The PDK used here is ASAP7 with modified .lib files: the timing, capacitance and power values were changed, while the .lef, .gds and wire RC files are unchanged. All results below are for the modified .lib, and differ from what the original PDK gives.

<file path="src/rtl/cnff_bank.sv">
// Bank of WIDTH change/no-change flip-flops with CNFF, load, shift and rotate modes,
// plus a registered change flag and a saturating change-event counter.
module cnff_bank #(
   parameter int unsigned         WIDTH = 8,
   parameter int unsigned         CNT_W = 8,
   parameter logic [WIDTH-1:0]    INIT  = '0
) (
   input  logic             clk,
   input  logic             rst,
   input  logic [WIDTH-1:0] n,
   input  logic [WIDTH-1:0] c,
   input  logic [1:0]       mode,
   input  logic [WIDTH-1:0] d,
   input  logic             si,
   input  logic             clr_cnt,
   output logic [WIDTH-1:0] out,
   output logic             changed,
   output logic [CNT_W-1:0] chg_cnt
);

   localparam logic [1:0] MODE_CNFF   = 2'b00;
   localparam logic [1:0] MODE_LOAD   = 2'b01;
   localparam logic [1:0] MODE_SHIFT  = 2'b10;
   localparam logic [1:0] MODE_ROTATE = 2'b11;

   localparam logic [CNT_W-1:0] CNT_MAX = {CNT_W{1'b1}};

   logic [WIDTH-1:0] out_q, out_d;
   logic             changed_q, changed_d;
   logic [CNT_W-1:0] chg_cnt_q, chg_cnt_d;
   logic             any_chg;

   // Per-bit next value; shift/rotate sources always come from the pre-edge out_q.
   always_comb begin
      out_d = out_q;
      for (int i = 0; i < int'(WIDTH); i++) begin
         if (n[i]) begin
            case (mode)
               MODE_CNFF:  out_d[i] = c[i] & ~out_q[i];
               MODE_LOAD:  out_d[i] = d[i];
               MODE_SHIFT: begin
                  if (i == 0) out_d[i] = si;
                  else        out_d[i] = out_q[i-1];
               end
               default: begin
                  if (i == 0) out_d[i] = out_q[WIDTH-1];
                  else        out_d[i] = out_q[i-1];
               end
            endcase
         end
      end
   end

   assign any_chg = (out_d != out_q);

   always_comb begin
      changed_d = any_chg;
      chg_cnt_d = chg_cnt_q;
      if (clr_cnt) begin
         chg_cnt_d = '0;
      end else if (any_chg && (chg_cnt_q != CNT_MAX)) begin
         chg_cnt_d = chg_cnt_q + 1'b1;
      end
   end

   always_ff @(posedge clk or posedge rst) begin
      if (rst) begin
         out_q     <= INIT;
         changed_q <= 1'b0;
         chg_cnt_q <= '0;
      end else begin
         out_q     <= out_d;
         changed_q <= changed_d;
         chg_cnt_q <= chg_cnt_d;
      end
   end

   assign out     = out_q;
   assign changed = changed_q;
   assign chg_cnt = chg_cnt_q;

endmodule
</file>
<file path="config.mk">
export PLATFORM = asap7
export DESIGN_NAME = cnff_bank
export DESIGN_NICKNAME = d
export VERILOG_FILES = /design/src/rtl/cnff_bank.sv
export SDC_FILE = /design/constraint.sdc
export NUM_CORES = 1
export LEC_CHECK = 0
export BC_NLDM_LIB_FILES = /design/modified/asap7sc7p5t_AO_RVT_FF_nldm_211120.lib /design/modified/asap7sc7p5t_INVBUF_RVT_FF_nldm_220122.lib /design/modified/asap7sc7p5t_OA_RVT_FF_nldm_211120.lib /design/modified/asap7sc7p5t_SIMPLE_RVT_FF_nldm_211120.lib /design/modified/asap7sc7p5t_SEQ_RVT_FF_nldm_220123.lib
export BUFFER_PORTS_ARGS = -buffer_cell BUFx2_ASAP7_75t_R
export CAP_MARGIN = 5
export CORE_ASPECT_RATIO = 0.5
export CORE_MARGIN = 1.2
export CORE_UTILIZATION = 59
export CORNER = BC
export CTS_CLUSTER_DIAMETER = 10
export DETAILED_ROUTE_END_ITERATION = 10
export PLACE_DENSITY = 0.88
export SYNTH_ARGS = -nofsm -noshare
export SYNTH_HDL_FRONTEND = slang
export SYNTH_SLANG_ARGS = --single-unit
</file>
<file path="constraint.sdc">
# times in ps, capacitances in fF
create_clock -name clk -period 580 [get_ports clk]
set_input_delay 116 -clock clk [delete_from_list [all_inputs] [get_ports clk]]
set_output_delay 116 -clock clk [all_outputs]
set_load 1 [all_outputs]
</file>
<file path="asap7_excerpts/config.mk">
# Some lines of asap7/config.mk
# The design's config.mk overrides what is set with ?=.
export DONT_USE_CELLS          = *x1p*_ASAP7* *xp*_ASAP7*
export DONT_USE_CELLS          += SDF* ICG*
export IO_PLACER_H             ?= M4
export IO_PLACER_V             ?= M5
export MIN_ROUTING_LAYER       ?= M2
export MIN_CLK_ROUTING_LAYER   ?= M4
export MAX_ROUTING_LAYER       ?= M7
</file>
<file path="asap7_excerpts/tech.lef">
# Some lines of asap7/lef/asap7_tech_1x_201209.lef
LAYER M1
  TYPE ROUTING ;
  DIRECTION VERTICAL ;
  PITCH 0.036 ;
  WIDTH 0.018 ;
END M1
LAYER M2
  TYPE ROUTING ;
  DIRECTION HORIZONTAL ;
  WIDTH 0.018 ;
  PITCH 0.045 0.036 ;
END M2
LAYER M3
  TYPE ROUTING ;
  DIRECTION VERTICAL ;
  PITCH 0.036 ;
  WIDTH 0.018 ;
END M3
LAYER M4
  TYPE ROUTING ;
  DIRECTION HORIZONTAL ;
  PITCH 0.048 ;
  WIDTH 0.024 ;
END M4
LAYER M5
  TYPE ROUTING ;
  DIRECTION VERTICAL ;
  PITCH 0.048 ;
  WIDTH 0.024 ;
END M5
LAYER M6
  TYPE ROUTING ;
  DIRECTION HORIZONTAL ;
  PITCH 0.064 ;
  WIDTH 0.032 ;
END M6
LAYER M7
  TYPE ROUTING ;
  DIRECTION VERTICAL ;
  PITCH 0.064 ;
  WIDTH 0.032 ;
  TYPE ROUTING ;
  DIRECTION VERTICAL ;
END M7
# Some lines of asap7/lef/asap7sc7p5t_28_R_1x_220121a.lef
SITE asap7sc7p5t
  CLASS CORE ;
  SIZE 0.054 BY 0.270 ;
END asap7sc7p5t
</file>
<file path="asap7_excerpts/setRC.tcl">
# Some lines of asap7/setRC.tcl
# kohm/um and fF/um, for estimates until the routed wires are extracted.
set_layer_rc -layer M2 -resistance 4.62311E-02 -capacitance 1.84542E-01
set_layer_rc -layer M3 -resistance 3.63251E-02 -capacitance 1.53955E-01
set_layer_rc -layer M4 -resistance 2.03083E-02 -capacitance 1.89434E-01
set_layer_rc -layer M5 -resistance 1.93005E-02 -capacitance 1.71593E-01
set_layer_rc -layer M6 -resistance 1.18619E-02 -capacitance 1.76146E-01
set_layer_rc -layer M7 -resistance 1.25311E-02 -capacitance 1.47030E-01
set_wire_rc -signal -resistance 3.23151E-02 -capacitance 1.73323E-01
set_wire_rc -clock -resistance 5.13971E-02 -capacitance 1.44549E-01
</file>
<file path="asap7_excerpts/modified/cells.lib">
/* modified .lib: these are not the original PDK's values */
/* An excerpt, not the whole library; the values are the modified ones that the flow read. It holds,
   for a selection of cell families, the type with the most total area after synthesis of the first
   run. Some cells of the worst setup path after layout of the first run are included. Some of that
   path's arcs have their delay table, with only the index points near the path's slews and loads.
   Further tables are examples, with their first few index points only. All files have the units and
   conditions of the first. Everything else is left out. */
/* /design/modified/asap7sc7p5t_AO_RVT_FF_nldm_211120.lib (modified) */
library (asap7sc7p5t_AO_RVT_FF_nldm_211120) {
  delay_model : table_lookup;
  capacitive_load_unit (1,ff);
  leakage_power_unit : "1pW";
  time_unit : "1ps";
  voltage_unit : "1V";
  input_threshold_pct_fall : 50;
  input_threshold_pct_rise : 50;
  nom_voltage : 0.77;
  output_threshold_pct_fall : 50;
  output_threshold_pct_rise : 50;
  slew_lower_threshold_pct_fall : 10;
  slew_lower_threshold_pct_rise : 10;
  slew_upper_threshold_pct_fall : 90;
  slew_upper_threshold_pct_rise : 90;
  lu_table_template (delay_template_7x7_x1) {
    variable_1 : input_net_transition;
    variable_2 : total_output_net_capacitance;
  }
  cell (AO31x2_ASAP7_75t_R) {
    area : 0.23328;
    leakage_power () {
      value : 113.386;
    }
    pin (Y) {
      direction : output;
      function : "(A1 * A2 * A3) + (B)";
      timing () {
        related_pin : "A3";
        timing_sense : positive_unate;
        timing_type : combinational;
        cell_rise (delay_template_7x7_x1) {
          index_1 ("20, 40");
          index_2 ("1.44, 2.88");
          values ( \
            "20.1295, 23.0232", \
            "22.1624, 25.105" \
          );
        }
      }
    }
    pin (A1) {
      direction : input;
      capacitance : 1.22424;
      rise_capacitance : 1.20804;
      fall_capacitance : 1.22424;
    }
    pin (A2) {
      direction : input;
      capacitance : 1.14609;
      rise_capacitance : 1.14609;
      fall_capacitance : 1.14447;
    }
    pin (A3) {
      direction : input;
      capacitance : 1.13612;
      rise_capacitance : 1.13612;
      fall_capacitance : 1.13457;
    }
    pin (B) {
      direction : input;
      capacitance : 0.986011;
      rise_capacitance : 0.986011;
      fall_capacitance : 0.985337;
    }
  }
}
/* /design/modified/asap7sc7p5t_INVBUF_RVT_FF_nldm_220122.lib (modified) */
library (asap7sc7p5t_INVBUF_RVT_FF_nldm_211120) {
  lu_table_template (delay_template_7x7_x1) {
    variable_1 : input_net_transition;
    variable_2 : total_output_net_capacitance;
  }
  cell (BUFx2_ASAP7_75t_R) {
    area : 0.0729;
    leakage_power () {
      value : 66.9735;
    }
    pin (Y) {
      direction : output;
      function : "A";
      timing () {
        related_pin : "A";
        timing_sense : positive_unate;
        timing_type : combinational;
        cell_rise (delay_template_7x7_x1) {
          index_1 ("5, 10");
          index_2 ("11.52, 23.04, 46.08");
          values ( \
            "19.1749, 30.0059, 51.5846", \
            "20.2663, 31.0943, 52.6703" \
          );
        }
      }
    }
    pin (A) {
      direction : input;
      capacitance : 0.55396;
      rise_capacitance : 0.55396;
      fall_capacitance : 0.553638;
    }
  }
  cell (INVx1_ASAP7_75t_R) {
    area : 0.04374;
    leakage_power () {
      value : 27.7238;
    }
    pin (Y) {
      direction : output;
      function : "!A";
      timing () {
        related_pin : "A";
        timing_sense : negative_unate;
        timing_type : combinational;
        cell_rise (delay_template_7x7_x1) {
          index_1 ("5, 10");
          index_2 ("0.72, 1.44");
          values ( \
            "6.48656, 8.95298", \
            "8.33247, 11.0532" \
          );
        }
      }
    }
    pin (A) {
      direction : input;
      capacitance : 0.581159;
      rise_capacitance : 0.581126;
      fall_capacitance : 0.581159;
    }
  }
}
/* /design/modified/asap7sc7p5t_OA_RVT_FF_nldm_211120.lib (modified) */
library (asap7sc7p5t_OA_RVT_FF_nldm_211120) {
  lu_table_template (delay_template_7x7_x1) {
    variable_1 : input_net_transition;
    variable_2 : total_output_net_capacitance;
  }
  cell (OA31x2_ASAP7_75t_R) {
    area : 0.2187;
    leakage_power () {
      value : 142.569;
    }
    pin (Y) {
      direction : output;
      function : "(A1 * B1) + (A2 * B1) + (A3 * B1)";
      timing () {
        related_pin : "A3";
        timing_sense : positive_unate;
        timing_type : combinational;
        cell_fall (delay_template_7x7_x1) {
          index_1 ("10, 20, 40, 80");
          index_2 ("1.44, 2.88, 5.76");
          values ( \
            "12.6643, 14.4561, 17.4297", \
            "14.6131, 16.3979, 19.3496", \
            "17.3355, 19.1789, 22.2292", \
            "21.0325, 22.9374, 25.9676" \
          );
        }
      }
    }
    pin (A1) {
      direction : input;
      capacitance : 1.14293;
      rise_capacitance : 1.12172;
      fall_capacitance : 1.14293;
    }
    pin (A2) {
      direction : input;
      capacitance : 1.14796;
      rise_capacitance : 1.12935;
      fall_capacitance : 1.14796;
    }
    pin (A3) {
      direction : input;
      capacitance : 1.35567;
      rise_capacitance : 1.35567;
      fall_capacitance : 1.35381;
    }
    pin (B1) {
      direction : input;
      capacitance : 0.650712;
      rise_capacitance : 0.650712;
      fall_capacitance : 0.641909;
    }
  }
}
/* /design/modified/asap7sc7p5t_SIMPLE_RVT_FF_nldm_211120.lib (modified) */
library (asap7sc7p5t_SIMPLE_RVT_FF_nldm_250407) {
  lu_table_template (delay_template_7x7) {
    variable_1 : input_net_transition;
    variable_2 : total_output_net_capacitance;
  }
  power_lut_template (power_template_7x7) {
    variable_1 : input_transition_time;
    variable_2 : total_output_net_capacitance;
  }
  cell (AND3x1_ASAP7_75t_R) {
    area : 0.08748;
    cell_leakage_power : 39.979;
    leakage_power () {
      value : 39.979;
    }
    pin (Y) {
      direction : output;
      function : "(A * B * C)";
      internal_power () {
        related_pin : "C";
        rise_power (power_template_7x7) {
          index_1 ("5, 10, 20");
          index_2 ("0.72, 1.44");
          values ( \
            "0.456277, 0.468668", \
            "0.442823, 0.455081", \
            "0.43034, 0.438359" \
          );
        }
      }
    }
    pin (A) {
      direction : input;
      capacitance : 0.79052;
      rise_capacitance : 0.789431;
      fall_capacitance : 0.79052;
    }
    pin (B) {
      direction : input;
      capacitance : 0.741061;
      rise_capacitance : 0.741061;
      fall_capacitance : 0.727544;
    }
    pin (C) {
      direction : input;
      capacitance : 0.780955;
      rise_capacitance : 0.780955;
      fall_capacitance : 0.766508;
    }
  }
  cell (AND4x1_ASAP7_75t_R) {
    area : 0.10206;
    pin (Y) {
      direction : output;
      function : "(A * B * C * D)";
      timing () {
        related_pin : "D";
        timing_sense : positive_unate;
        timing_type : combinational;
        cell_rise (delay_template_7x7) {
          index_1 ("10, 20");
          index_2 ("2.88, 5.76, 11.52");
          values ( \
            "25.3793, 32.5179, 45.7223", \
            "26.2599, 33.4017, 46.6037" \
          );
        }
      }
    }
    pin (A) {
      direction : input;
      capacitance : 0.795684;
      rise_capacitance : 0.794229;
      fall_capacitance : 0.795684;
    }
    pin (B) {
      direction : input;
      capacitance : 0.742769;
      rise_capacitance : 0.742769;
      fall_capacitance : 0.730012;
    }
    pin (C) {
      direction : input;
      capacitance : 0.740654;
      rise_capacitance : 0.740654;
      fall_capacitance : 0.726765;
    }
    pin (D) {
      direction : input;
      capacitance : 0.762368;
      rise_capacitance : 0.762368;
      fall_capacitance : 0.747596;
    }
  }
  cell (NAND2x1_ASAP7_75t_R) {
    area : 0.08748;
    cell_leakage_power : 40.8928;
    leakage_power () {
      value : 40.8928;
    }
    pin (Y) {
      direction : output;
      function : "(!A) + (!B)";
      timing () {
        related_pin : "B";
        timing_sense : negative_unate;
        timing_type : combinational;
        cell_rise (delay_template_7x7) {
          index_1 ("20, 40, 80, 160");
          index_2 ("0.72, 1.44");
          values ( \
            "9.74481, 12.4548", \
            "12.9298, 16.4803", \
            "17.7021, 22.3771", \
            "25.0771, 31.0919" \
          );
        }
      }
      internal_power () {
        related_pin : "B";
        rise_power (power_template_7x7) {
          index_1 ("5, 10, 20");
          index_2 ("0.72, 1.44, 2.88");
          values ( \
            "0.204604, 0.223698, 0.241169", \
            "0.186611, 0.203177, 0.222446", \
            "0.18025, 0.19016, 0.203456" \
          );
        }
      }
    }
    pin (A) {
      direction : input;
      capacitance : 0.981872;
      rise_capacitance : 0.981872;
      fall_capacitance : 0.951232;
    }
    pin (B) {
      direction : input;
      capacitance : 0.9833;
      rise_capacitance : 0.981835;
      fall_capacitance : 0.9833;
    }
  }
  cell (NOR2x1_ASAP7_75t_R) {
    area : 0.08748;
    cell_leakage_power : 33.0285;
    leakage_power () {
      value : 33.0285;
    }
    pin (Y) {
      direction : output;
      function : "(!A * !B)";
    }
    pin (A) {
      direction : input;
      capacitance : 1.08944;
      rise_capacitance : 1.05275;
      fall_capacitance : 1.08944;
    }
    pin (B) {
      direction : input;
      capacitance : 1.10419;
      rise_capacitance : 1.10419;
      fall_capacitance : 1.10223;
    }
  }
  cell (NOR2x2_ASAP7_75t_R) {
    area : 0.1458;
    pin (Y) {
      direction : output;
      function : "(!A * !B)";
      timing () {
        related_pin : "B";
        timing_sense : negative_unate;
        timing_type : combinational;
        cell_fall (delay_template_7x7) {
          index_1 ("20, 40, 80");
          index_2 ("2.88, 5.76, 11.52");
          values ( \
            "10.3977, 14.1721, 20.4111", \
            "13.1851, 18.1196, 25.8512", \
            "16.9137, 23.4207, 33.6222" \
          );
        }
      }
    }
    pin (A) {
      direction : input;
      capacitance : 2.10831;
      rise_capacitance : 2.03878;
      fall_capacitance : 2.10831;
    }
    pin (B) {
      direction : input;
      capacitance : 2.22658;
      rise_capacitance : 2.22658;
      fall_capacitance : 2.22236;
    }
  }
  cell (OR3x1_ASAP7_75t_R) {
    area : 0.08748;
    cell_leakage_power : 75.719;
    leakage_power () {
      value : 75.719;
    }
    pin (Y) {
      direction : output;
      function : "(A) + (B) + (C)";
    }
    pin (A) {
      direction : input;
      capacitance : 0.83673;
      rise_capacitance : 0.83673;
      fall_capacitance : 0.835158;
    }
    pin (B) {
      direction : input;
      capacitance : 0.784879;
      rise_capacitance : 0.769869;
      fall_capacitance : 0.784879;
    }
    pin (C) {
      direction : input;
      capacitance : 0.827223;
      rise_capacitance : 0.810449;
      fall_capacitance : 0.827223;
    }
  }
  cell (OR4x1_ASAP7_75t_R) {
    area : 0.10206;
    pin (Y) {
      direction : output;
      function : "(A) + (B) + (C) + (D)";
      timing () {
        related_pin : "B";
        timing_sense : positive_unate;
        timing_type : combinational;
        cell_fall (delay_template_7x7) {
          index_1 ("5, 10");
          index_2 ("0.72, 1.44");
          values ( \
            "30.8588, 34.6068", \
            "32.0915, 35.8297" \
          );
        }
      }
    }
    pin (A) {
      direction : input;
      capacitance : 0.84087;
      rise_capacitance : 0.84087;
      fall_capacitance : 0.838886;
    }
    pin (B) {
      direction : input;
      capacitance : 0.785466;
      rise_capacitance : 0.770744;
      fall_capacitance : 0.785466;
    }
    pin (C) {
      direction : input;
      capacitance : 0.783788;
      rise_capacitance : 0.767572;
      fall_capacitance : 0.783788;
    }
    pin (D) {
      direction : input;
      capacitance : 0.806967;
      rise_capacitance : 0.789338;
      fall_capacitance : 0.806967;
    }
  }
  cell (TIEHIx1_ASAP7_75t_R) {
    area : 0.04374;
    cell_leakage_power : 0.631338;
    leakage_power () {
      value : 0.631338;
    }
    pin (H) {
      direction : output;
      function : "1";
    }
  }
}
/* /design/modified/asap7sc7p5t_SEQ_RVT_FF_nldm_220123.lib (modified) */
library (asap7sc7p5t_SEQ_RVT_FF_nldm_220123) {
  lu_table_template (delay_template_7x7) {
    variable_1 : input_net_transition;
    variable_2 : total_output_net_capacitance;
  }
  power_lut_template (passive_power_template_7x1) {
    variable_1 : input_transition_time;
  }
  cell (DFFASRHQNx1_ASAP7_75t_R) {
    area : 0.37908;
    leakage_power () {
      value : 163.977;
    }
    pin (QN) {
      direction : output;
      function : "IQN";
      timing () {
        related_pin : "CLK";
        timing_sense : non_unate;
        timing_type : rising_edge;
        cell_rise (delay_template_7x7) {
          index_1 ("5, 10");
          index_2 ("0.72, 1.44");
          values ( \
            "48.0271, 52.6185", \
            "49.9967, 54.6013" \
          );
        }
      }
    }
    pin (CLK) {
      direction : input;
      capacitance : 0.49812;
      rise_capacitance : 0.49812;
      fall_capacitance : 0.497928;
      internal_power () {
        when : "(!D * !RESETN * !SETN * !QN)";
        rise_power (passive_power_template_7x1) {
          index_1 ("5, 10, 20");
          values ( \
            "0.297705, 0.293397, 0.289225" \
          );
        }
      }
    }
    pin (D) {
      direction : input;
      capacitance : 0.617195;
      rise_capacitance : 0.617195;
      fall_capacitance : 0.614306;
    }
    pin (RESETN) {
      direction : input;
      capacitance : 0.79488;
      rise_capacitance : 0.79488;
      fall_capacitance : 0.7923;
    }
    pin (SETN) {
      direction : input;
      capacitance : 1.15282;
      rise_capacitance : 1.15049;
      fall_capacitance : 1.15282;
    }
    ff (IQN,IQNN) {
      clear : "!SETN";
      clocked_on : "CLK";
      next_state : "!D";
      preset : "!RESETN";
    }
  }
}
</file>
Results with the modified .lib:
### Word-level counts from Yosys, hierarchy flattened

Cells that the tools add are included.

| storage, ports and cells | value |
|---|---|
| register bits after elaboration | 17 |
| logic and storage cells | 45 |
| output and inout bits | 17 |

| operators by class | value |
|---|---|
| add/subtract/negate cells | 1 |
| muxes and demuxes | 18 |
| reduce and logical (&&, ||, !) cells | 3 |
| equal/unequal tests | 4 |
| bitwise operators | 16 |

Operators by type and width:

| operator | count |
|---|---|
| $mux W8 | 2 |
| $pmux W1 S2 | 7 |
| $add A8 B1 Y8 const B | 1 |
| $and A1 B1 Y1 | 8 |
| $mux W1 | 8 |
| $ne A8 B8 Y1 | 1 |
| $ne A8 B8 Y1 const B | 1 |
| $not A1 Y1 | 8 |
| $pmux W1 S3 | 1 |
| $eq A2 B1 Y1 const B | 1 |
| $eq A2 B2 Y1 const B | 1 |
| $logic_not A2 Y1 | 1 |
| $reduce_bool A2 Y1 | 1 |
| $logic_and A1 B1 Y1 | 1 |

### Depth between registers and ports, before layout

Gate-level depths: netlist of the first run.

| logic depth | value |
|---|---|
| depth after elaboration | 8 |
| gate-level depth with buffers | 9 |

### Worst setup path before layout of the first run

OpenSTA, ideal clock, no wires.

| path | value |
|---|---|
| kind | input to register |
| from | in mode[0] |
| to | reg chg_cnt_q[1], in the netlist chg_cnt[1] |
| setup slack | 276.5 ps |
| data required time | 571.3 ps |
| setup time | 8.7 ps |
| data arrival time | 294.8 ps |
| cell stages on the path | 8 |
| buffers on the path | 1 |
| path through | BUFx12f INVx8 OR3x1 AND3x1 OR4x1 OR2x6 OA31x2 OR4x1 |

| on the way | value |
|---|---|
| longest elaborated chain between the ends | 6 |
| elaborated cells on any way between the ends | 22 |

RTL lines:

| element | line | text |
|---|---|---|
| start: declaration | 12 | `input logic [1:0] mode,` |
| $eq A2 B2 Y1 (tied with other cells) | 38 | `case (mode)` |
| $pmux W1 S3 or $pmux W1 S2 (tied branches) | 38 |  |
| $mux W1 | 37 | `if (n[i]) begin` |
| $ne A8 B8 Y1 * | 54 | `assign any_chg = (out_d != out_q);` |
| $logic_and A1 B1 Y1 * | 61 | `end else if (any_chg && (chg_cnt_q != CNT_MAX)) begin` |
| $reduce_bool A2 Y1 (no source line) * | -- |  |
| end signal: assignment | 74 | `chg_cnt_q <= chg_cnt_d;` |
| end: declaration | 30 | `logic [CNT_W-1:0] chg_cnt_q, chg_cnt_d;` |

Every way passes the cells marked *; elsewhere a longest branch is shown, timed or not.
A chain may end at the register's enable or synchronous reset.

### Worst setup path after layout of the first run

| path | value |
|---|---|
| from | in mode[1] |
| to | reg chg_cnt_q[1], in the netlist chg_cnt[1] |

The elaborated chain is that of the path after synthesis.

### Cells and area after synthesis of the first run, for the excerpt's cell types

Instances and area:

| cell | count | total area (um^2) |
|---|---|---|
| DFFASRHQNx1 | 17 | 6.444 |
| NAND2x1 | 20 | 1.750 |
| AND3x1 | 16 | 1.400 |
| AO31x2 | 6 | 1.400 |
| INVx1 | 31 | 1.356 |
| OA31x2 | 6 | 1.312 |
| OR3x1 | 14 | 1.225 |
| NOR2x1 | 9 | 0.787 |
| AND4x1 | 6 | 0.612 |
| OR4x1 | 6 | 0.612 |
| BUFx2 | 5 | 0.364 |
| NOR2x2 | 1 | 0.146 |
| TIEHIx1 | 1 | 0.044 |
| other types (19) | 57 | 6.853 |
| all cells | 195 | 24.305 |

### Worst setup path after layout of the first run, arc by arc

Extracted parasitics: loads include the wires, and delays are computed at the effective capacitance, not at the whole load.

| launch | value |
|---|---|
| kind | input to register |
| input arrival | 116.0 ps |

Arcs:

| cell | timing arc | edges | input wire delay (ps) | slew at the input (ps) | load capacitance (fF) | cell delay (ps) | output arrival (ps) |
|---|---|---|---|---|---|---|---|
| BUFx2 | A -> Y | rise -> rise | 0.0 | 0.2 | 13.84 | 19.0 | 135.1 |
| NOR2x1 | B -> Y | rise -> fall | 2.7 | 34.4 | 14.48 | 41.9 | 179.6 |
| NAND2x1 | B -> Y | fall -> rise | 1.9 | 73.3 | 1.32 | 20.6 | 202.1 |
| AO31x2 | A3 -> Y | rise -> rise | 0.1 | 23.1 | 1.92 | 21.4 | 223.6 |
| AND4x1 | D -> Y | rise -> rise | 0.2 | 12.8 | 6.73 | 34.6 | 258.3 |
| NOR2x2 | B -> Y | rise -> fall | 0.8 | 39.6 | 7.19 | 19.8 | 278.9 |
| OA31x2 | A3 -> Y | fall -> fall | 0.5 | 25.2 | 1.03 | 14.8 | 294.1 |
| OR4x1 | B -> Y | fall -> fall | 0.1 | 6.0 | 0.83 | 31.6 | 325.9 |

| at the end point | value |
|---|---|
| data arrival time | 326.0 ps |
| data required time | 598.1 ps |
| setup slack | 272.1 ps |

Results with the modified .lib:
==> flow_metrics.tcl, run 1 <==
set metrics [dict create \
    cap_violations 0 \
    slew_headroom_pct 58.5 \
    wl_m2_um 184 \
    syn_inst 195 \
    grt_first_pass_wirelength_um 880 \
    vdd_drop_max_uv 1310 \
    startpoint_type "input port" \
    drv_slew 0 \
    fin_worst_skew_ps 1.63 \
    worstReg2RegStart "chg_cnt[0]" \
    cts_tree "done" \
    cp.arrival_ps 326 \
    synth_seq_cells 17 \
    die_h_um 6.94 \
    period_needed_ps 308 \
    critPathMaxFanout 14 \
    hold_class "reg2reg" \
    critPathLaunch "mode[1]" \
    routed-wl-m4_um 72 \
    dieArea_um2 79.6 \
    yosysTopAreaCell "DFFASRHQNx1" \
    endpoint "chg_cnt[1]" \
    gp_congestion 0.593 \
    vias_per_cell 7.20 \
    final_util_pct 74.0 \
    leakage_uw 0.0131 \
    worstSkewPairLatency_ps 24 \
    dr_total_vias 2060 \
    hpwl_um 448 \
    worst_slack_ps 272 \
    ant_nets 0 \
    io_pins 47 \
    r2r_slack_ps 302 \
    setup_tns_ps 0 \
    synth_common_cells "INVx1 (31), NAND2x1 (20), DFFASRHQNx1 (17)" \
    finalWirelength_um 539 \
    worst-setup-path-type "in2reg" \
    whs_ps 60.5 \
    yosysUniqueCellTypes 32 \
    synth_ff_type "DFFASRHQNx1" \
    n_antenna_cell 0 \
    port_buffers 46 \
    r2r_end "chg_cnt[1]" \
    avgSynthCellArea_um2 0.125 \
    wl_per_cell_um 1.88 \
    cts_max_path_buffers 2 \
    hold_viol_final 0 \
    dr_wl_m3_um 255 \
    rsz0062_at_grt "no" \
    drive_gt1_share_pct 39.4 \
    setup-violations-final 0 \
    cts_setup_buffers 0 \
    highest_layer "M5" \
    fin_nets 285 \
    cts_resized 0 \
    place_inst 282 \
    htree_levels 1 \
    grt_use_total_pct 8.29 \
    worst_pin_slew_ps 133 \
    hold_buffers 0 \
    initial_core_util_pct 62.4 \
    path_clk_slew_ps 18 \
    drtPass1Iterations 4 \
    rows 16 \
    root_buffer "BUFx2" \
    ff2ff_path_depth 7 \
    p_per_area_nw_per_um2 4490 \
    final_cells 286 \
    synth_top_area_share_pct 26.5 \
    ys_warn_count 1 \
    clock-sinks 17 \
    grt_pass1_vias 1974 \
    dp_slack_ps 250 \
    syn_area_um2 24.3 \
    numCtsBuffers 3 \
    areaGrowthSynthToFinish_pct 18.7 \
    status "finished clean" \
    synth_area_leaders "DFFASRHQNx1 (27%), NAND2x1 (7.2%), AND3x1 (5.8%)" \
    core_area_um2 39.0 \
    grt_max_degree 18 \
    max_freq_mhz 3250 \
    period_share_pct 53.1 \
    first_iter_violations 58 \
    fp.dieW_um 11.5 \
    worst-endpoint-required_ps 598 \
    grt_overflow 0 \
    ys_async_sr_fraction_pct 100 \
    yosysMostFrequentCell "INVx1" \
    drc_errors 0 \
    ys_seq_area_share_pct 26.5 \
    end_kind "flop" \
]
## metrics by stage
step	instance area, um2	total power [uW]
6_report	28.8	130
5_1_grt	28.8	134
4_1_cts	28.8	130
3_5_place_dp	28.5	107
3_3_place_gp	28.5	105
2_1_floorplan	25.0	93.5
## layer usage
| metal | up-vias | track usage, % |
|---|---|---|
| M1 | 796 | - |
| M2 | 1060 | 16.9 |
| M3 | 169 | 17.3 |
| M4 | 35 | 3.54 |
| M5 | 0 | 2.55 |
| M6 | 0 | 0 |
| M7 | - | 0 |
## critical path, stage by stage
cell	delay [ps]
BUFx2	19
NOR2x1	42
NAND2x1	21
AO31x2	21
AND4x1	35
NOR2x2	20
OA31x2	15
OR4x1	32
## sequential cells by signal, summed over array words and instances, names as in the netlist
signal and count:
changed 1, chg_cnt 8, out 8
## final cells by class
type,count,area [um2]
Tie cell,17,0.744
Fill cell,222,10.1
Clock buffer,3,0.219
Inverter,33,1.56
Sequential cell,17,6.44
Timing Repair Buffer,46,3.35
Clock inverter,1,0.0729
Multi-Input combinational cell,137,15.5
Tap cell,32,0.933
## report_power, final
part | leakage [uW] | internal, uW | total, uW | switching (uW)
Combinational | 0.0113 | 29.0 | 65.4 | 36.4
Sequential | 0.00164 | 33.8 | 40.9 | 7.07
Clock | 0.000142 | 7.32 | 23.3 | 15.9
## worst min-delay path by stage
| stage | startpoint | to | slack, ps | cells after the start |
|---|---|---|---|---|
| finish | chg_cnt[6] | chg_cnt[6] | 60 | 1 |
| CTS | chg_cnt[6] | chg_cnt[6] | 60 | 1 |
| global route | chg_cnt[6] | chg_cnt[6] | 63 | 1 |
| global placement | chg_cnt[6] | chg_cnt[6] | 58 | 1 |
| detailed placement | chg_cnt[6] | chg_cnt[6] | 60 | 1 |
| floorplan | chg_cnt[6] | chg_cnt[6] | 55 | 1 |
## cell usage in the layout, fill, tap and decap left out, types with 2 or more instances in the layout
master / n
AOI221x1: 2
AND4x1: 6
OR4x1: 6
AND2x2: 6
OA222x2: 2
NAND2x1: 20
INVx1: 31
NOR2x1: 9
AO21x1: 6
OA31x2: 6
OAI21x1: 2
OR3x1: 14
TIEHIx1: 17
OR2x2: 4
OA21x2: 11
BUFx2: 49
OA22x2: 8
DFFASRHQNx1: 17
AO31x2: 6
OA211x2: 2
AND5x1: 4
AND3x1: 16
AOI21x1: 2
## cells by family (layout without fill, tap and decap cells)
family	Yosys count	count (layout)	synth area share (%)
other	1	17	0.180
and+or+nand+nor	88	88	33.8
buffers and inverters	40	83	9.48
DFF	17	17	26.5
AOI/OAI and AO/OA	49	49	30.1
Power figures use the tool's default switching activity.
==> run 2, diff against run 1 <==
--- a/config.mk
+++ b/config.mk
@@ -5,16 +5,17 @@
 export SDC_FILE = /design/constraint.sdc
 export NUM_CORES = 1
 export LEC_CHECK = 0
+export ABC_AREA = 1
 export BC_NLDM_LIB_FILES = /design/modified/asap7sc7p5t_AO_RVT_FF_nldm_211120.lib /design/modified/asap7sc7p5t_INVBUF_RVT_FF_nldm_220122.lib /design/modified/asap7sc7p5t_OA_RVT_FF_nldm_211120.lib /design/modified/asap7sc7p5t_SIMPLE_RVT_FF_nldm_211120.lib /design/modified/asap7sc7p5t_SEQ_RVT_FF_nldm_220123.lib
 export BUFFER_PORTS_ARGS = -buffer_cell BUFx2_ASAP7_75t_R
 export CAP_MARGIN = 5
 export CORE_ASPECT_RATIO = 0.5
 export CORE_MARGIN = 1.2
-export CORE_UTILIZATION = 59
+export CORE_UTILIZATION = 53
 export CORNER = BC
 export CTS_CLUSTER_DIAMETER = 10
 export DETAILED_ROUTE_END_ITERATION = 10
-export PLACE_DENSITY = 0.88
+export PLACE_DENSITY = 0.81
 export SYNTH_ARGS = -nofsm -noshare
 export SYNTH_HDL_FRONTEND = slang
 export SYNTH_SLANG_ARGS = --single-unit
==> constraint.sdc (replaced) <==
# times in ps, capacitances in fF
create_clock -name clk -period 299 [get_ports clk]
set_input_delay 59.8 -clock clk [delete_from_list [all_inputs] [get_ports clk]]
set_output_delay 59.8 -clock clk [all_outputs]
set_load 1 [all_outputs]
Results with the modified .lib:
==> run 2 against run 1 <==
Global-route usage shrank 1.8 points. Design area is 8.3% lower. Worst hold slack worse by 18 ps. Die area down 0.39%. Synthesized cell count shrank 11%. Routed wire length decreased by 29%. Non-clock buffer count stayed put. Clock-buffer cell count stayed put. Clock skew is 1.0 ps higher. Utilization is 5.8 points lower. Critical path type is now reg2reg.
==> flow_metrics.tcl, run 2 <==
set metrics [dict create \
    crit_slowest_cell "DFFASRHQNx1" \
    setup_tns_ps 0 \
    syn_area_um2 21.7 \
    dieArea_um2 79.3 \
    finalWirelength_um 382 \
    drc_errors 0 \
    dr_total_vias 1518 \
    synth_compound_area_share_pct 25.7 \
    switching_share_pct 46.1 \
    ys_seq_area_share_pct 29.7 \
    wl_per_cell_um 1.42 \
    synth_xor_area_share_pct 5.17 \
    cts_tree "done" \
    hold_buffers 0 \
    cpPeakStageDelay_ps 76 \
    fp.dieW_um 11.5 \
    worst_pin_slew_ps 133 \
    p_comb_share_pct 47.3 \
    ys_async_sr_fraction_pct 100 \
    fin_worst_skew_ps 2.68 \
    avgSynthCellArea_um2 0.125 \
    cts_resized 0 \
    p_per_area_nw_per_um2 8370 \
    cts_setup_buffers 0 \
    p_clk_share_pct 20.2 \
    cp.arrival_ps 256 \
    cap_violations 0 \
    grt_first_pass_wirelength_um 672 \
    design_area_um2 26.4 \
    synth-simple-area-share_pct 27.2 \
    period_needed_ps 247 \
    path_clk_slew_ps 18 \
    status "finished clean" \
    worstSkewPairLatency_ps 24 \
    mostFrequentLayoutCell "BUFx2" \
    yosysMostFrequentCell "OAI21x1" \
    max_freq_mhz 4040 \
    hold_viol_final 0 \
    worst-setup-path-type "reg2reg" \
    period_share_pct 82.8 \
    path_cells "NOR2x2 -> AND2x2 -> NAND2x2 -> NOR2x1 -> NAND2x1 -> NOR2x1 -> AND2x2 -> AOI21x1 -> NOR2x1 -> NOR2x1" \
    vdd_drop_max_uv 2080 \
    yosysTopAreaCell "DFFASRHQNx1" \
    root_buffer "BUFx2" \
    port_buffers 46 \
    synth_top_area_share_pct 29.7 \
    core_area_um2 38.7 \
    vias_per_cell 5.64 \
    dpl-instance-area_um2 26.1 \
    io_pins 47 \
    syn_inst 174 \
    drive_gt1_share_pct 40.9 \
    leakage_uw 0.0113 \
    synth_seq_cells 17 \
    rsz0062_at_grt "no" \
    seq_power_share_pct 32.4 \
    internal_power_uw 119 \
    synthAdderAreaFrac_pct 0 \
    gp_congestion 0.554 \
    ant_nets 0 \
    drv_slew 0 \
    fin_nets 268 \
    synth_area_leaders "DFFASRHQNx1 (30%), OAI21x1 (17%), NAND2x1 (6.4%)" \
    ys_warn_count 1 \
    mostFrequentLayoutCells "BUFx2 (49), OAI21x1 (32), INVx1 (29)" \
    path_common_cell "NOR2x1" \
    htree_levels 1 \
    worst-endpoint-required_ps 308 \
    hpwl_um 331 \
    n_antenna_cell 0 \
    grt_max_degree 18 \
    cts_max_path_buffers 2 \
    hold_class "in2reg" \
    yosysUniqueCellTypes 23 \
    synth_comb_area_leader "simple AND/OR/NAND/NOR gates" \
    first_iter_violations 40 \
    die_h_um 6.93 \
    end_kind "flop" \
    areaGrowthSynthToFinish_pct 21.8 \
    drtPass1Iterations 2 \
    synth_common_cells "OAI21x1 (32), INVx1 (29), DFFASRHQNx1 (17)" \
    initial_core_util_pct 56.1 \
    critPathMaxFanout 7 \
    startpoint_type "flop" \
    slew_headroom_pct 58.4 \
    synth_ff_type "DFFASRHQNx1" \
    grt_use_total_pct 6.46 \
    numCtsBuffers 3 \
    p_sw_uw 102 \
    rows 16 \
    grt_pass1_vias 1585 \
    grt_overflow 0 \
    setup-violations-final 0 \
    clock-sinks 17 \
]
==> run 2: cell types whose count changed after synthesis, moves of 7 or more <==
cell     change
OAI21x1     +30
OR3x1       -14
AND3x1      -11
OA22x2       -8
INVx2        +7
NOR2x2       +7
XOR2x2       +7
==> run 2: cell type report <==
cell class / count / area, um2
Tap cell: 32 / 0.933
Fill cell: 229 / 12.3
Timing Repair Buffer: 46 / 3.35
Inverter: 40 / 2.07
Tie cell: 17 / 0.744
Multi-Input combinational cell: 113 / 12.6
Sequential cell: 17 / 6.44
Clock buffer: 3 / 0.219
Clock inverter: 1 / 0.0729
==> run 2: kinds of logic (layout without fill, tap and decap cells) <==
| kind of cell | Yosys count | in the layout |
|---|---|---|
| xor+xnor | 7 | 7 |
| compound gates | 48 | 48 |
| other cells | 1 | 17 |
| flops | 17 | 17 |
| simple gates | 58 | 58 |
| buf+inv | 43 | 90 |
==> run 2: worst max-delay path, delay by kind of cell (launching register included) <==
kind / cells / cell delay (ps)
AOI/OAI and AO/OA: 1 / 34
DFF: 1 / 76
and+or+nand+nor: 9 / 120
==> run 2: metal layers <==
layer | up-vias | part of all wire [%] | wire length, um | track usage (%)
M1 | 642 | - | - | -
M2 | 783 | 36 | 138 | 12.4
M3 | 62 | 48 | 182 | 12.7
M4 | 31 | 7.9 | 30 | 2.98
M5 | 0 | 8.4 | 32 | 3.66
M6 | 0 | 0 | 0 | 0
M7 | - | 0 | 0 | 0
==> run 2: path summary, 6_finish.rpt <==
path | end | slack (ps) | depth (start not counted) | from
worst max-delay path | chg_cnt[0] | 52 | 10 | chg_cnt[0]
worst min-delay path | out[7] | 43 | 4 | n[7]
worst max register to register | chg_cnt[0] | 52 | 10 | chg_cnt[0]
worst min register to register | chg_cnt[3] | 49 | 1 | chg_cnt[3]
max in group asynchronous | chg_cnt[5] | 221 | 2 | rst
min in group asynchronous | out[5] | 54 | 2 | rst
==> run 2: power groups by stage <==
stage	clock, uW	sequential, uW	combinational, uW
2_1_floorplan	0	72.2	85.8
3_3_place_gp	0	73.0	104
3_5_place_dp	0	73.2	105
4_1_cts	45.4	71.8	106
5_1_grt	47.9	72.4	111
6_report	44.8	71.8	105
==> run 2: through the flow <==
step / utilization [%] / std cells / hold slack (ps) / power, uW / worst slack [ps]
6_report: 68.3 / 269 / 42.7 / 221 / 51.5
5_1_grt: 68.3 / 269 / 42.8 / 231 / 41.9
4_1_cts: 68.3 / 269 / 42.7 / 223 / 51.4
3_5_place_dp: 67.5 / 265 / 49.1 / 179 / 52.6
3_3_place_gp: 67.5 / 265 / 48.1 / 177 / 56.1
2_1_floorplan: - / 190 / 46.5 / 158 / 67.5
==> run 3, diff against run 2 <==
--- a/config.mk
+++ b/config.mk
@@ -11,11 +11,11 @@
 export CAP_MARGIN = 5
 export CORE_ASPECT_RATIO = 0.5
 export CORE_MARGIN = 1.2
-export CORE_UTILIZATION = 53
+export CORE_UTILIZATION = 48
 export CORNER = BC
 export CTS_CLUSTER_DIAMETER = 10
 export DETAILED_ROUTE_END_ITERATION = 10
-export PLACE_DENSITY = 0.81
+export PLACE_DENSITY = 0.78
 export SYNTH_ARGS = -nofsm -noshare
 export SYNTH_HDL_FRONTEND = slang
 export SYNTH_SLANG_ARGS = --single-unit
==> constraint.sdc (replaced) <==
# times in ps, capacitances in fF
create_clock -name clk -period 200 [get_ports clk]
set_input_delay 40 -clock clk [delete_from_list [all_inputs] [get_ports clk]]
set_output_delay 40 -clock clk [all_outputs]
set_load 1 [all_outputs]
Results with the modified .lib:
==> run 3 against run 2 <==
The flow now finishes with violations (negative setup slack). Via count increased by 15%. Cell count increased by 14%. Clock-buffer cell count is the same. Register-to-register slack got worse by 57 ps. Clock power is 46% higher. Design area rose by 13%. Routed wire length rose by 13%. Worst hold slack got worse by 19 ps.
==> flow_metrics.tcl, run 3 (same netlist as run 2, synthesis figures left out) <==
set metrics [dict create \
    worst-endpoint-required_ps 208 \
    path_cells "INVx2 -> BUFx3 -> OAI21x1 -> NOR2x1 -> NOR2x1 -> OA21x2 -> OAI21x1 -> NOR2x2 -> NAND2x2 -> NAND2x2 -> NAND2x2 -> OAI21x1" \
    hold_class "in2reg" \
    mostFrequentLayoutCell "BUFx2" \
    dr_total_vias 1743 \
    clock-sinks 17 \
    hold_path_startpoint "n[7]" \
    multi_input_area_um2 12.8 \
    hpwl_um 363 \
    worst_slack_ps -5.93 \
    internal_power_uw 207 \
    violations "negative setup slack" \
    core_area_um2 43.4 \
    n_antenna_cell 0 \
    die_h_um 7.16 \
    worstSkewPairLatency_ps 24 \
    critPathLaunch "out[7]" \
    end_kind "flop" \
    areaGrowthSynthToFinish_pct 38.0 \
    wl_m2_um 148 \
    grt_first_pass_wirelength_um 737 \
    cap_violations 0 \
    fp.dieW_um 11.9 \
    p_comb_share_pct 55.2 \
    final_cells 308 \
    p_clk_share_pct 17.9 \
    fin_nets 305 \
    period_share_pct 103 \
    rsz0062_at_grt "yes" \
    cpPeakStageDelay_ps 61 \
    ant_nets 0 \
    worst_pin_slew_ps 134 \
    dr_wl_m3_um 215 \
    worst-setup-path-type "reg2reg" \
    fin_worst_skew_ps 1.82 \
    grt_overflow 0 \
    startpoint_type "flop" \
    rows 17 \
    critPathMaxFanout 6 \
    io_pins 47 \
    p_per_area_nw_per_um2 12300 \
    cts_tree "done" \
    drv_slew 0 \
    numCtsBuffers 3 \
    root_buffer "BUFx2" \
    gp_congestion 0.538 \
    vias_per_cell 5.66 \
    regArea_um2 6.44 \
    drive_gt1_share_pct 49.6 \
    switching_share_pct 43.5 \
    grt_max_degree 18 \
    htree_levels 1 \
    cts_max_path_buffers 2 \
    grt_pass1_vias 1815 \
    worstReg2RegStart "out[7]" \
    cp_top_family "simple AND/OR/NAND/NOR gates" \
    drtPass1Iterations 4 \
    hold_viol_final 0 \
    fillers 234 \
    vdd_drop_max_uv 2920 \
    first_iter_violations 35 \
    period_needed_ps 206 \
    slew_headroom_pct 58.0 \
    finalWirelength_um 430 \
    status "finished, violations left" \
    initial_core_util_pct 50.1 \
    routed-wl-m4_um 33 \
    setup-violations-final 8 \
    crit_slowest_cell "DFFASRHQNx1" \
    leakage_uw 0.0141 \
    grt_use_total_pct 6.66 \
    seq_power_share_pct 26.9 \
    wl_per_cell_um 1.40 \
    setup_tns_ps -36.0 \
    p_sw_uw 160 \
    max_freq_mhz 4860 \
    path_clk_slew_ps 17 \
    place_inst 292 \
    drc_errors 0 \
    cp.arrival_ps 214 \
    mostFrequentLayoutCells "BUFx2 (49), BUFx3 (36), OAI21x1 (32)" \
    hold_buffers 0 \
    path_buf_inv 2 \
    dp_slack_ps -8.72 \
    port_buffers 46 \
    dieArea_um2 85.2 \
]
==> run 3: layout make-up <==
cell class	count	area share [%]
clock inverter	1	0.243
clock buffer	3	0.730
sequential	17	21.5
tie	17	2.48
tap	34	3.31
inverter	40	6.91
timing repair buffer	83	22.2
multi-input combinational	113	42.6
==> run 3: final timing paths <==
check | end | slack (ps) | cells past startpoint
min in group asynchronous | chg_cnt[1] | 35 | 2
hold reg to reg | chg_cnt[6] | 52 | 1
max in group asynchronous | out[5] | 141 | 2
setup reg to reg | chg_cnt[5] | -6 | 12
setup / recovery | chg_cnt[5] | -6 | 12
hold / removal | out[7] | 24 | 4
==> run 3: metal layers <==
| layer | global-route usage (%) | vias up | share of wire, % |
|---|---|---|---|
| M5 | 3.01 | 0 | 7.4 |
| M3 | 14.2 | 84 | 50 |
| M7 | 0 | - | 0 |
| M6 | 0 | 0 | 0 |
| M4 | 2.20 | 35 | 7.7 |
| M2 | 13.0 | 908 | 34 |
| M1 | - | 716 | - |
==> run 3: tightest hold or removal path, cell delays in order <==
cell	delay, ps
BUFx2	8
OAI21x1	4
OAI21x1	6
INVx1	6
==> run 3: power groups by stage <==
stage / clock network [uW] / registers [uW] / logic [uW]
after floorplan: 0 / 108 / 129
after global placement: 0 / 104 / 184
after detailed placement: 0 / 104 / 187
after CTS: 66.8 / 98.9 / 203
after global routing: 71.2 / 99.4 / 213
final: 65.6 / 98.9 / 203
==> run 3: stage by stage <==
step / hold slack (ps) / power, uW / instance area [um2] / util [%]
after CTS: 23.5 / 369 / 29.7 / 68.5
after global placement: 52.1 / 288 / 28.5 / 65.7
after detailed placement: 51.1 / 291 / 28.5 / 65.7
after floorplan: 42.2 / 236 / 22.5 / -
after global routing: 23.7 / 384 / 30.0 / 69.1
final: 23.9 / 367 / 30.0 / 69.1
==> run 3: what timing repair did <==
action,in CTS,in global routing
setup endpoints to repair,8,8
setup buffers,9,3
pin swaps,3,2
gates resized for setup,2,0
